### src/rtl/pwm_multi_ramp.sv
// Multi-channel PWM with shadowed duty targets applied at period boundaries
// and optional one-LSB-per-period soft-start slewing.
module pwm_ramp_lane #(
  parameter int WIDTH = 4
) (
  input  logic             clk,
  input  logic             rst,
  input  logic             i_en,
  input  logic             i_load,
  input  logic [WIDTH-1:0] i_tgt,
  input  logic             i_bnd,
  input  logic             i_ramp,
  input  logic [WIDTH-1:0] i_cnt_nxt,
  output logic             o_pwm,
  output logic             o_neq
);
  logic [WIDTH-1:0] r_tgt, r_cur;
  logic [WIDTH-1:0] w_tgt_nxt, w_cur_nxt;
  logic             r_pwm;

  // Boundary update reads the old target, so a load on the boundary clock
  // only takes effect one period later.
  always_comb begin
    w_cur_nxt = r_cur;
    if (i_bnd) begin
      if (!i_ramp)             w_cur_nxt = r_tgt;
      else if (r_cur < r_tgt)  w_cur_nxt = r_cur + 1'b1;
      else if (r_cur > r_tgt)  w_cur_nxt = r_cur - 1'b1;
    end
    w_tgt_nxt = i_load ? i_tgt : r_tgt;
  end

  always_ff @(posedge clk or posedge rst) begin
    if (rst) begin
      r_tgt <= '0;
      r_cur <= '0;
      r_pwm <= 1'b0;
    end else begin
      r_tgt <= w_tgt_nxt;
      r_cur <= w_cur_nxt;
      r_pwm <= i_en & (i_cnt_nxt < w_cur_nxt);
    end
  end

  assign o_pwm = r_pwm;
  assign o_neq = (w_cur_nxt != w_tgt_nxt);
endmodule

module pwm_multi_ramp #(
  parameter int WIDTH    = 4,
  parameter int CHANNELS = 2,
  parameter int PRESCALE = 16
) (
  input  logic                      clk,
  input  logic                      rst,
  input  logic                      en,
  input  logic [CHANNELS*WIDTH-1:0] duty_target,
  input  logic                      load,
  input  logic                      ramp_en,
  output logic [CHANNELS-1:0]       pwm_out,
  output logic                      period_start,
  output logic                      busy
);
  localparam int MAX = (1 << WIDTH) - 1;
  localparam int PW  = (PRESCALE > 1) ? $clog2(PRESCALE) : 1;

  logic [PW-1:0]       r_pre, w_pre_nxt;
  logic [WIDTH-1:0]    r_cnt, w_cnt_nxt;
  logic                r_run, r_ps, r_busy;
  logic                w_tick, w_adv, w_bnd;
  logic [CHANNELS-1:0] w_neq;

  // r_run is low on the first enabled clock, which holds cnt at 0 so every
  // run starts with a full first period.
  assign w_tick = (r_pre == PW'(PRESCALE - 1));
  assign w_adv  = en & r_run;
  assign w_bnd  = w_adv & w_tick & (r_cnt == WIDTH'(MAX - 1));

  always_comb begin
    w_pre_nxt = '0;
    w_cnt_nxt = '0;
    if (w_adv) begin
      w_pre_nxt = w_tick ? '0 : r_pre + 1'b1;
      w_cnt_nxt = r_cnt;
      if (w_tick) w_cnt_nxt = w_bnd ? '0 : r_cnt + 1'b1;
    end
  end

  always_ff @(posedge clk or posedge rst) begin
    if (rst) begin
      r_pre  <= '0;
      r_cnt  <= '0;
      r_run  <= 1'b0;
      r_ps   <= 1'b0;
      r_busy <= 1'b0;
    end else begin
      r_pre  <= w_pre_nxt;
      r_cnt  <= w_cnt_nxt;
      r_run  <= en;
      r_ps   <= en & (w_bnd | ~r_run);
      r_busy <= |w_neq;
    end
  end

  for (genvar g = 0; g < CHANNELS; g++) begin : g_lane
    pwm_ramp_lane #(.WIDTH(WIDTH)) u_lane (
      .clk       (clk),
      .rst       (rst),
      .i_en      (en),
      .i_load    (load),
      .i_tgt     (duty_target[g*WIDTH +: WIDTH]),
      .i_bnd     (w_bnd),
      .i_ramp    (ramp_en),
      .i_cnt_nxt (w_cnt_nxt),
      .o_pwm     (pwm_out[g]),
      .o_neq     (w_neq[g])
    );
  end

  assign period_start = r_ps;
  assign busy         = r_busy;
endmodule

### config.mk
export PLATFORM = asap7
export DESIGN_NAME = pwm_multi_ramp
export DESIGN_NICKNAME = d
export VERILOG_FILES = /design/src/rtl/pwm_multi_ramp.sv
export SDC_FILE = /design/constraint.sdc
export NUM_CORES = 1
export LEC_CHECK = 0
export BUFFER_PORTS_ARGS = -buffer_cell BUFx2_ASAP7_75t_R
export CAP_MARGIN = 20
export CORE_ASPECT_RATIO = 0.9
export CORE_UTILIZATION = 55
export CORNER = TC
export CTS_BUF_LIST = BUFx4_ASAP7_75t_R
export DETAILED_ROUTE_END_ITERATION = 8
export PLACE_DENSITY = 0.82
export SKIP_CTS_REPAIR_TIMING = 1
export SLEW_MARGIN = 20
export SYNTH_ARGS = -nofsm -noshare
export SYNTH_HDL_FRONTEND = slang
export SYNTH_SLANG_ARGS = --single-unit
export TNS_END_PERCENT = 5
### constraint.sdc
# times in ps, capacitances in fF
create_clock -name clk -period 520 [get_ports clk]
set_input_delay 78 -clock clk [delete_from_list [all_inputs] [get_ports clk]]
set_output_delay 78 -clock clk [all_outputs]
set_load 3 [all_outputs]
======== Yosys cells after proc, flatten, opt, wreduce, memory -nomap -nowiden ========
Cells that the tools add are included.
word-level totals
  output and inout bits ................... 4
  register bits after elaboration ......... 29
  input bits .............................. 13
  logic and storage cells ................. 51
cells by class
  mux-type cells .......................... 15
  reduce and logical (&&, ||, !) cells .... 1
  bitwise logic cells ..................... 8
  $lt $le $gt $ge ......................... 6
  equal/unequal tests ..................... 4
  add/sub/neg operators ................... 6
operator list
  cell                   number
  $mux W4                15
  $add A4 B1 Y4 const B  4
  $lt A4 B4 Y1           4
  $eq A4 B4 Y1 const B   2
  $gt A4 B4 Y1           2
  $ne A4 B4 Y1           2
  $sub A4 B1 Y4 const B  2
  $and A1 B1 Y1          6
  $reduce_or A2 Y1       1
  $not A1 Y1             1
  $or A1 B1 Y1           1

======== Depth between registers and ports, before layout ========
Gate-level depths: netlist (run 1).
  depth in word-level cells ............... 8
  depth in mapped cells ................... 10
  gate-level depth less buffers ........... 9

======== Hierarchy ========
A second synthesis (run 1) with hierarchy kept.
unflattened totals
  cells, all modules ...................... 234
  area, all modules ....................... 31.260 um^2
modules (own cells, without submodules)
  module                             cells an instance  times used  seq. area each (um^2)  area an instance (um^2)
  pwm_ramp_lane at g_lane[1].u_lane  103                1           3.412                  12.962
  pwm_ramp_lane at g_lane[0].u_lane  80                 1           3.412                  10.541
  pwm_multi_ramp                     51                 1           4.170                  7.757

======== Worst setup path after synthesis (run 1) ========
Ideal clock, no wire load.
  path type ............................... flip-flop to flip-flop
  start ................................... register r_pre[1]
  end ..................................... register g_lane[1].u_lane.r_pwm
  period minus slack after synthesis ...... 395.0 ps
  required time ........................... 511.7 ps
  data arrival time ....................... 386.7 ps
  setup time .............................. 8.3 ps
  buffers on the path ..................... 1
  path slack .............................. 125.0 ps
  stages on the path, launching flop included .. 10
  cells stage by stage .................... DFFASRHQNx1 -> OR4x1 -> OR5x1 -> OR4x1 -> OA21x2 -> OA211x2 -> BUFx6f -> OA33x2 -> OA211x2 -> OA21x2
between the ends
  elaborated cells between the ends (all ways) .. 9
  classes of those cells .................. order compare (1); eq/ne (1); mux (4); bitwise (3)
RTL lines
  element                            RTL line  text
  start: declaration                 67        logic [PW-1:0] r_pre, w_pre_nxt;
  start signal: assignment           97        r_pre <= w_pre_nxt;
  $eq A4 B4 Y1                       75        assign w_tick = (r_pre == PW'(PRESCALE - 1));
  $and A1 B1 Y1 (2 in series)        77        assign w_bnd = w_adv & w_tick & (r_cnt == WIDTH'(MAX - 1));
  $mux W4                            25        if (i_bnd) begin
  net g_lane[1].u_lane.w_cur_nxt[1]  18        logic [WIDTH-1:0] w_tgt_nxt, w_cur_nxt;
  $lt A4 B4 Y1                       41        r_pwm <= i_en & (i_cnt_nxt < w_cur_nxt);
  $and A1 B1 Y1                      41
  end signal: assignment             41
  end: declaration                   19        logic r_pwm;
The timed path passes the listed nets, and every way through them passes these cells.

======== Worst setup path after layout (run 1) ========
  start ................................... register r_pre[0]
  end ..................................... register g_lane[1].u_lane.r_pwm
between the ends
  word-level cells in the longest chain between the ends .. 8
  elaborated cells between the ends (all ways) .. 9
  classes of those cells .................. order compare (1); eq/ne (1); mux (4); bitwise (3)
ends and longest elaborated chain
  element                      RTL line  text
  $eq A4 B4 Y1 *               75
  $and A1 B1 Y1 (2 in series)  77
  $mux W4 (2 in series)        85        if (w_tick) w_cnt_nxt = w_bnd ? '0 : r_cnt + 1'b1;
  $mux W4                      82        if (w_adv) begin
  $lt A4 B4 Y1 *               41
  $and A1 B1 Y1 *              41
Mark *: on every way between the ends. The rest lies on a longest branch, timed or not.

==> flow_summary.yaml, run 1 <==
setup_path:
  critPathMaxFanout: 7
  worstSetupStartpointType: "flip-flop"
  crit_start: "r_pre[0]"
  worst_r2r_endpoint: "g_lane[1].u_lane.o_pwm"
  arrival_ps: 451
  r2r_slack_ps: 120
  cp-end-kind: "flip-flop"
  ff2ff_path_depth: 8
  critPathRequiredTime_ps: 571
  r2r_start: "r_pre[0]"
  endpoint: "g_lane[1].u_lane.o_pwm"
  criticalPathCategory: "flip-flop to flip-flop"
layout:
  final_core_util_pct: 61.6
  fin_area_um2: 39.7
  fill_cells: 360
  antenna_cells: 0
  syn2layout_area_growth_pct: 9.40
  final_nets: 328
  drive_gt1_share_pct: 32.9
yosys:
  ys_ff_latch: 29
  ys_types: 37
  avgSynthCellArea_um2: 0.128
  async_reset_ff_share_pct: 100
  syn_area_um2: 36.3
  ys_warn_count: 1
  yosys_most_used_dff: "DFFASRHQNx1"
  netlist_instances: 283
  seq_area_frac_synth_pct: 30.3
sta:
  skew_ps: 3.23
  period_needed_ps: 400
  fmax_ghz: 2.50
  finalSetupViolations: 0
  finalMaxSlewViolations: 0
  tightest_slew_ps: 91.4
  min_period_over_period_pct: 76.9
  tns_ps: 0
  final_hold_viol_count: 0
  rsz0062_at_grt: "false"
  max_slew_margin_pct: 71.4
clock_tree:
  htree_levels: 2
  clk_pin_slew_worst_paths_ps: 22
  cts_sinks: 29
  clockBufferDepth: 2
  cts_buffers: 5
  clk_latency_ps: 56
  cts_root_buf: "BUFx4"
  cts_tree: "done"
detailed_routing:
  routed_wl_um: 656
  m4WireLength_um: 65
  first_iter_violations: 49
  drc: 0
  vias: 2661
  dr.pass1.iters: 4
  viasPerCell: 7.15
  postRouteAntennaNets: 0
  dr_wl_m3_um: 333
  drt-m2-wl_um: 237
  wire_per_inst_um: 1.76
global_route:
  grt_max_degree: 30
  grt_pass1_wl_mm: 1.07
  grt_overflow: 0
  grtUsageTotal_pct: 8.06
  grt_pass1_vias: 2386
pwr:
  vdd_drop_max_mv: 1.03
  power_density_nw_per_um2: 3370
  power_leakage_uw: 0.0292
place:
  dp_hpwl_um: 506
  port_buffers: 16
  gp_congestion: 0.543
  placed_cell_area_um2: 38.6
flow_run:
  maxCapViolations: 0
floorplanning:
  die_h_um: 9.71
  pin_count: 17
  die_area_um2: 103
  die_w_um: 10.6
  rows: 28
  start_util_pct: 56.3
  coreArea_um2: 64.5
status:
  status: "complete, no violations"
min_path:
  min_path_type: "primary input to flip-flop"
==> placed cells by master, fill, tap and decap left out, types with 3 or more instances in the layout <==
master / count
OAI21x1: 5
AND4x1: 6
OA211x2: 9
TIEHIx1: 29
OR4x1: 9
OA21x2: 13
DFFASRHQNx1: 29
NOR2x1: 17
BUFx4: 5
OR3x1: 11
OR5x1: 3
AND2x2: 14
OA33x2: 3
NAND2x1: 18
AND3x1: 10
OR2x2: 8
XOR2x2: 4
INVx1: 35
AO211x2: 4
AO31x2: 3
BUFx2: 16
AO21x1: 22
AOI21x1: 4
XNOR2x2: 15
==> worst min-delay path by stage <==
stage	end	start	depth (start not counted)	slack (ps)
2_1_floorplan	r_run	en	0	68
3_3_place_gp	period_start	r_run	1	77
3_5_place_dp	period_start	r_run	1	76
4_1_cts	r_run	en	1	33
5_1_grt	r_run	en	1	33
6_report	r_run	en	1	33
==> power by group <==
| part | internal, uW | total (uW) | switching, uW | leakage, uW |
|---|---|---|---|---|
| clock network | 20.3 | 47.3 | 27.1 | 0.000904 |
| registers | 48.5 | 53.0 | 4.49 | 0.00485 |
| logic | 16.1 | 33.3 | 17.2 | 0.0234 |
| total | 84.8 | 134 | 48.7 | 0.0292 |
==> flip-flops by register name, summed over array words and instances (netlist names) <==
register,cells
busy,1
g_lane.u_lane.r_cur,8
period_start,1
r_run,1
r_pre,4
g_lane.u_lane.o_pwm,2
g_lane.u_lane.r_tgt,8
r_cnt,4
==> cell type report <==
type	instances	area, um2	share of cell area, %
inverter	35	1.53	3.86
sequential	29	11.0	27.7
clock inverter	3	0.262	0.661
timing repair buffer	18	1.46	3.67
tie	29	1.27	3.20
multi-input combinational	197	22.0	55.5
clock buffer	5	0.510	1.29
tap	56	1.63	4.11
==> metrics by stage <==
stage | total power [uW] | worst slack (ps) | std cells | hold slack [ps]
2_1_floorplan | 84.0 | 125 | 311 | 67.6
3_3_place_gp | 86.5 | 128 | 362 | 76.6
3_5_place_dp | 86.8 | 123 | 362 | 76.0
4_1_cts | 133 | 120 | 370 | 33.2
5_1_grt | 138 | 114 | 372 | 33.0
6_report | 134 | 120 | 372 | 33.5
==> critical path: stages, from the launching register on <==
cell	delay (ps)
DFFASRHQNx1	87
OR4x1	56
OR5x1	56
OR4x1	40
OA21x2	19
OA211x2	41
OA33x2	40
OA211x2	32
OA21x2	24
==> synthesized netlist by cell type, types with 2 or more instances <==
master       number  area (um2)
AND2x2           14        1.22
AND3x1           10       0.875
AND4x1            6       0.612
AO211x2           4       0.933
AO21x1           22        1.92
AO221x1           2       0.292
AO22x1            2       0.262
AO31x2            3       0.700
AO32x1            2       0.233
AOI21x1           4       0.467
BUFx2            19        1.39
BUFx6f            2       0.292
DFFASRHQNx1      29        11.0
INVx1            35        1.53
NAND2x1          18        1.57
NAND3x1           2       0.321
NOR2x1           17        1.49
NOR3x1            2       0.321
OA211x2           9        1.05
OA21x2           13        1.33
OA22x2            2       0.292
OA33x2            3       0.437
OAI21x1           5       0.583
OR2x2             8       0.700
OR3x1            11       0.962
OR4x1             9       0.919
OR5x1             3       0.350
XNOR2x2          15        2.41
XOR2x2            4       0.642
==> metal layers <==
metal,share of wire [%],vias up,track usage (%)
M1,-,1017,-
M2,36,1464,17.9
M3,51,159,16.9
M4,9.9,21,1.82
M5,2.9,0,2.46
M6,0,0,0
M7,0,-,0
==> cell families after synthesis <==
family / synth area share, %
AND/OR/NAND/NOR: 26.1
AO/OA/AOI/OAI: 26.3
buffers and inverters: 8.84
flip-flops: 30.3
XOR/XNOR: 8.40
other: 0.121
No activity file was read; power rests on OpenSTA's default activity.
==> inputs of run 2 (changes only) <==
--- a/config.mk
+++ b/config.mk
@@ -12,7 +12,7 @@
 export CORNER = TC
 export CTS_BUF_LIST = BUFx4_ASAP7_75t_R
 export DETAILED_ROUTE_END_ITERATION = 8
-export PLACE_DENSITY = 0.82
+export PLACE_DENSITY = 0.85
 export SKIP_CTS_REPAIR_TIMING = 1
 export SLEW_MARGIN = 20
 export SYNTH_ARGS = -nofsm -noshare
==> constraint.sdc (replaced) <==
# times in ps, capacitances in fF
create_clock -name clk -period 359 [get_ports clk]
set_input_delay 53.85 -clock clk [delete_from_list [all_inputs] [get_ports clk]]
set_output_delay 53.85 -clock clk [all_outputs]
set_load 3 [all_outputs]
==> flow_summary.yaml, run 2 (synthesis results as in run 1) <==
layout:
  final_nets: 368
  syn2layout_area_growth_pct: 19.2
  final_cell_mix: "38 x BUFx3, 35 x INVx1, 29 x DFFASRHQNx1, 29 x TIEHIx1, 22 x AO21x1"
  antenna_cells: 0
  final_common_cell: "BUFx3"
  fin_area_um2: 43.3
  drive_gt1_share_pct: 40.3
  reg_top3: "g_lane.u_lane.r_cur x8, g_lane.u_lane.r_tgt x8"
place:
  gp_congestion: 0.558
  dp_hpwl_um: 565
  placed_cell_area_um2: 42.2
  port_buffers: 16
pwr:
  power_leakage_uw: 0.0365
  power_density_nw_per_um2: 4420
  vdd_drop_max_mv: 1.40
detailed_routing:
  postRouteAntennaNets: 0
  routed_wl_um: 697
  viasPerCell: 6.85
  dr.pass1.iters: 4
  drc: 0
  vias: 2815
  wire_per_inst_um: 1.70
  first_iter_violations: 74
clock_tree:
  cts_sinks: 29
  cts_buffers: 5
  htree_levels: 2
  cts_tree: "done"
  clk_pin_slew_worst_paths_ps: 19
  clk_latency_ps: 53
  cts_root_buf: "BUFx4"
  clockBufferDepth: 2
global_route:
  grtUsageTotal_pct: 8.56
  grt_pass1_wl_mm: 1.16
  grt_pass1_vias: 2603
  grt_max_degree: 30
  grt_overflow: 0
setup_path:
  arrival_ps: 415
  critPathRequiredTime_ps: 406
  ff2ff_path_depth: 9
  cp-end-kind: "flip-flop"
  endpoint: "busy"
  r2r_start: "r_pre[2]"
  worstSetupStartpointType: "flip-flop"
  criticalPathCategory: "flip-flop to flip-flop"
  critPathMaxFanout: 4
  r2r_slack_ps: -9
  crit_start: "r_pre[2]"
  worst_r2r_endpoint: "busy"
sta:
  min_period_over_period_pct: 102
  tightest_slew_ps: 70.3
  fmax_ghz: 2.72
  rsz0062_at_grt: "true"
  max_slew_margin_pct: 78.0
  whs_ps: 4.89
  finalSetupViolations: 2
  finalMaxSlewViolations: 0
  setup_slack_ps: -8.83
  skew_ps: 2.84
  final_hold_viol_count: 0
  period_needed_ps: 368
status:
  status: "finished with violations"
  violations: "setup timing"
floorplanning:
  die_w_um: 10.6
  rows: 28
  coreArea_um2: 64.5
  die_area_um2: 103
  start_util_pct: 56.3
  die_h_um: 9.71
  pin_count: 17
flow_run:
  maxCapViolations: 0
min_path:
  min_path_type: "primary input to asynchronous set/reset pin"
## run 2: power by group
part           internal [uW]  leakage, uW  switching [uW]
sequential              70.5      0.00485            3.81
clock                   30.7     0.000767            30.2
combinational           27.3       0.0309            28.8
total                    128       0.0365            62.8
## run 2: area by class of cell
type	instances	area, um2
Inverter	35	1.53
Multi-Input combinational cell	197	22.1
Clock buffer	6	0.612
Sequential cell	29	11.0
Clock inverter	1	0.0583
Fill cell	343	21.2
Tie cell	29	1.27
Timing Repair Buffer	58	5.07
Tap cell	56	1.63
## run 2: worst min path at each step
stage | start | endpoint | slack (ps) | cells after the start
floorplan | en | r_run | 43 | 0
global placement | r_run | period_start | 78 | 1
detailed placement | r_run | period_start | 79 | 1
finish | rst | g_lane[0].u_lane.r_cur[3] | 5 | 2
global route | rst | r_cnt[2] | 3 | 2
CTS | duty_target[0] | g_lane[0].u_lane.r_tgt[0] | 23 | 2
## run 2: critical path, stage by stage (launching register included)
cell         delay (ps)
DFFASRHQNx1          73
OR4x1                54
OR5x1                49
OR4x1                36
OA21x2               18
OA211x2              37
BUFx3                21
XNOR2x2              29
NAND2x1               8
OR4x1                35
## run 2: metrics by stage
step | utilization (%) | cells | total power (uW) | setup TNS, ps | worst slack (ps)
after floorplan | - | 311 | 122 | -31.0 | -24.2
after global placement | 65.4 | 401 | 130 | -5.99 | -4.61
after detailed placement | 65.4 | 401 | 131 | -17.5 | -10.1
after CTS | 66.4 | 408 | 191 | -21.7 | -10.9
after global routing | 67.1 | 411 | 198 | -27.9 | -14.0
final | 67.1 | 411 | 191 | -17.3 | -8.83
## run 2: metal layers
layer / wire length [um] / vias to the layer above / share of wire, % / GRT usage (%)
M7: 0 / - / 0 / 0
M6: 0 / 0 / 0 / 0
M5: 7 / 0 / 1.0 / 1.41
M4: 87 / 13 / 12 / 2.58
M3: 349 / 190 / 50 / 17.2
M2: 253 / 1516 / 36 / 20.4
M1: - / 1096 / - / -
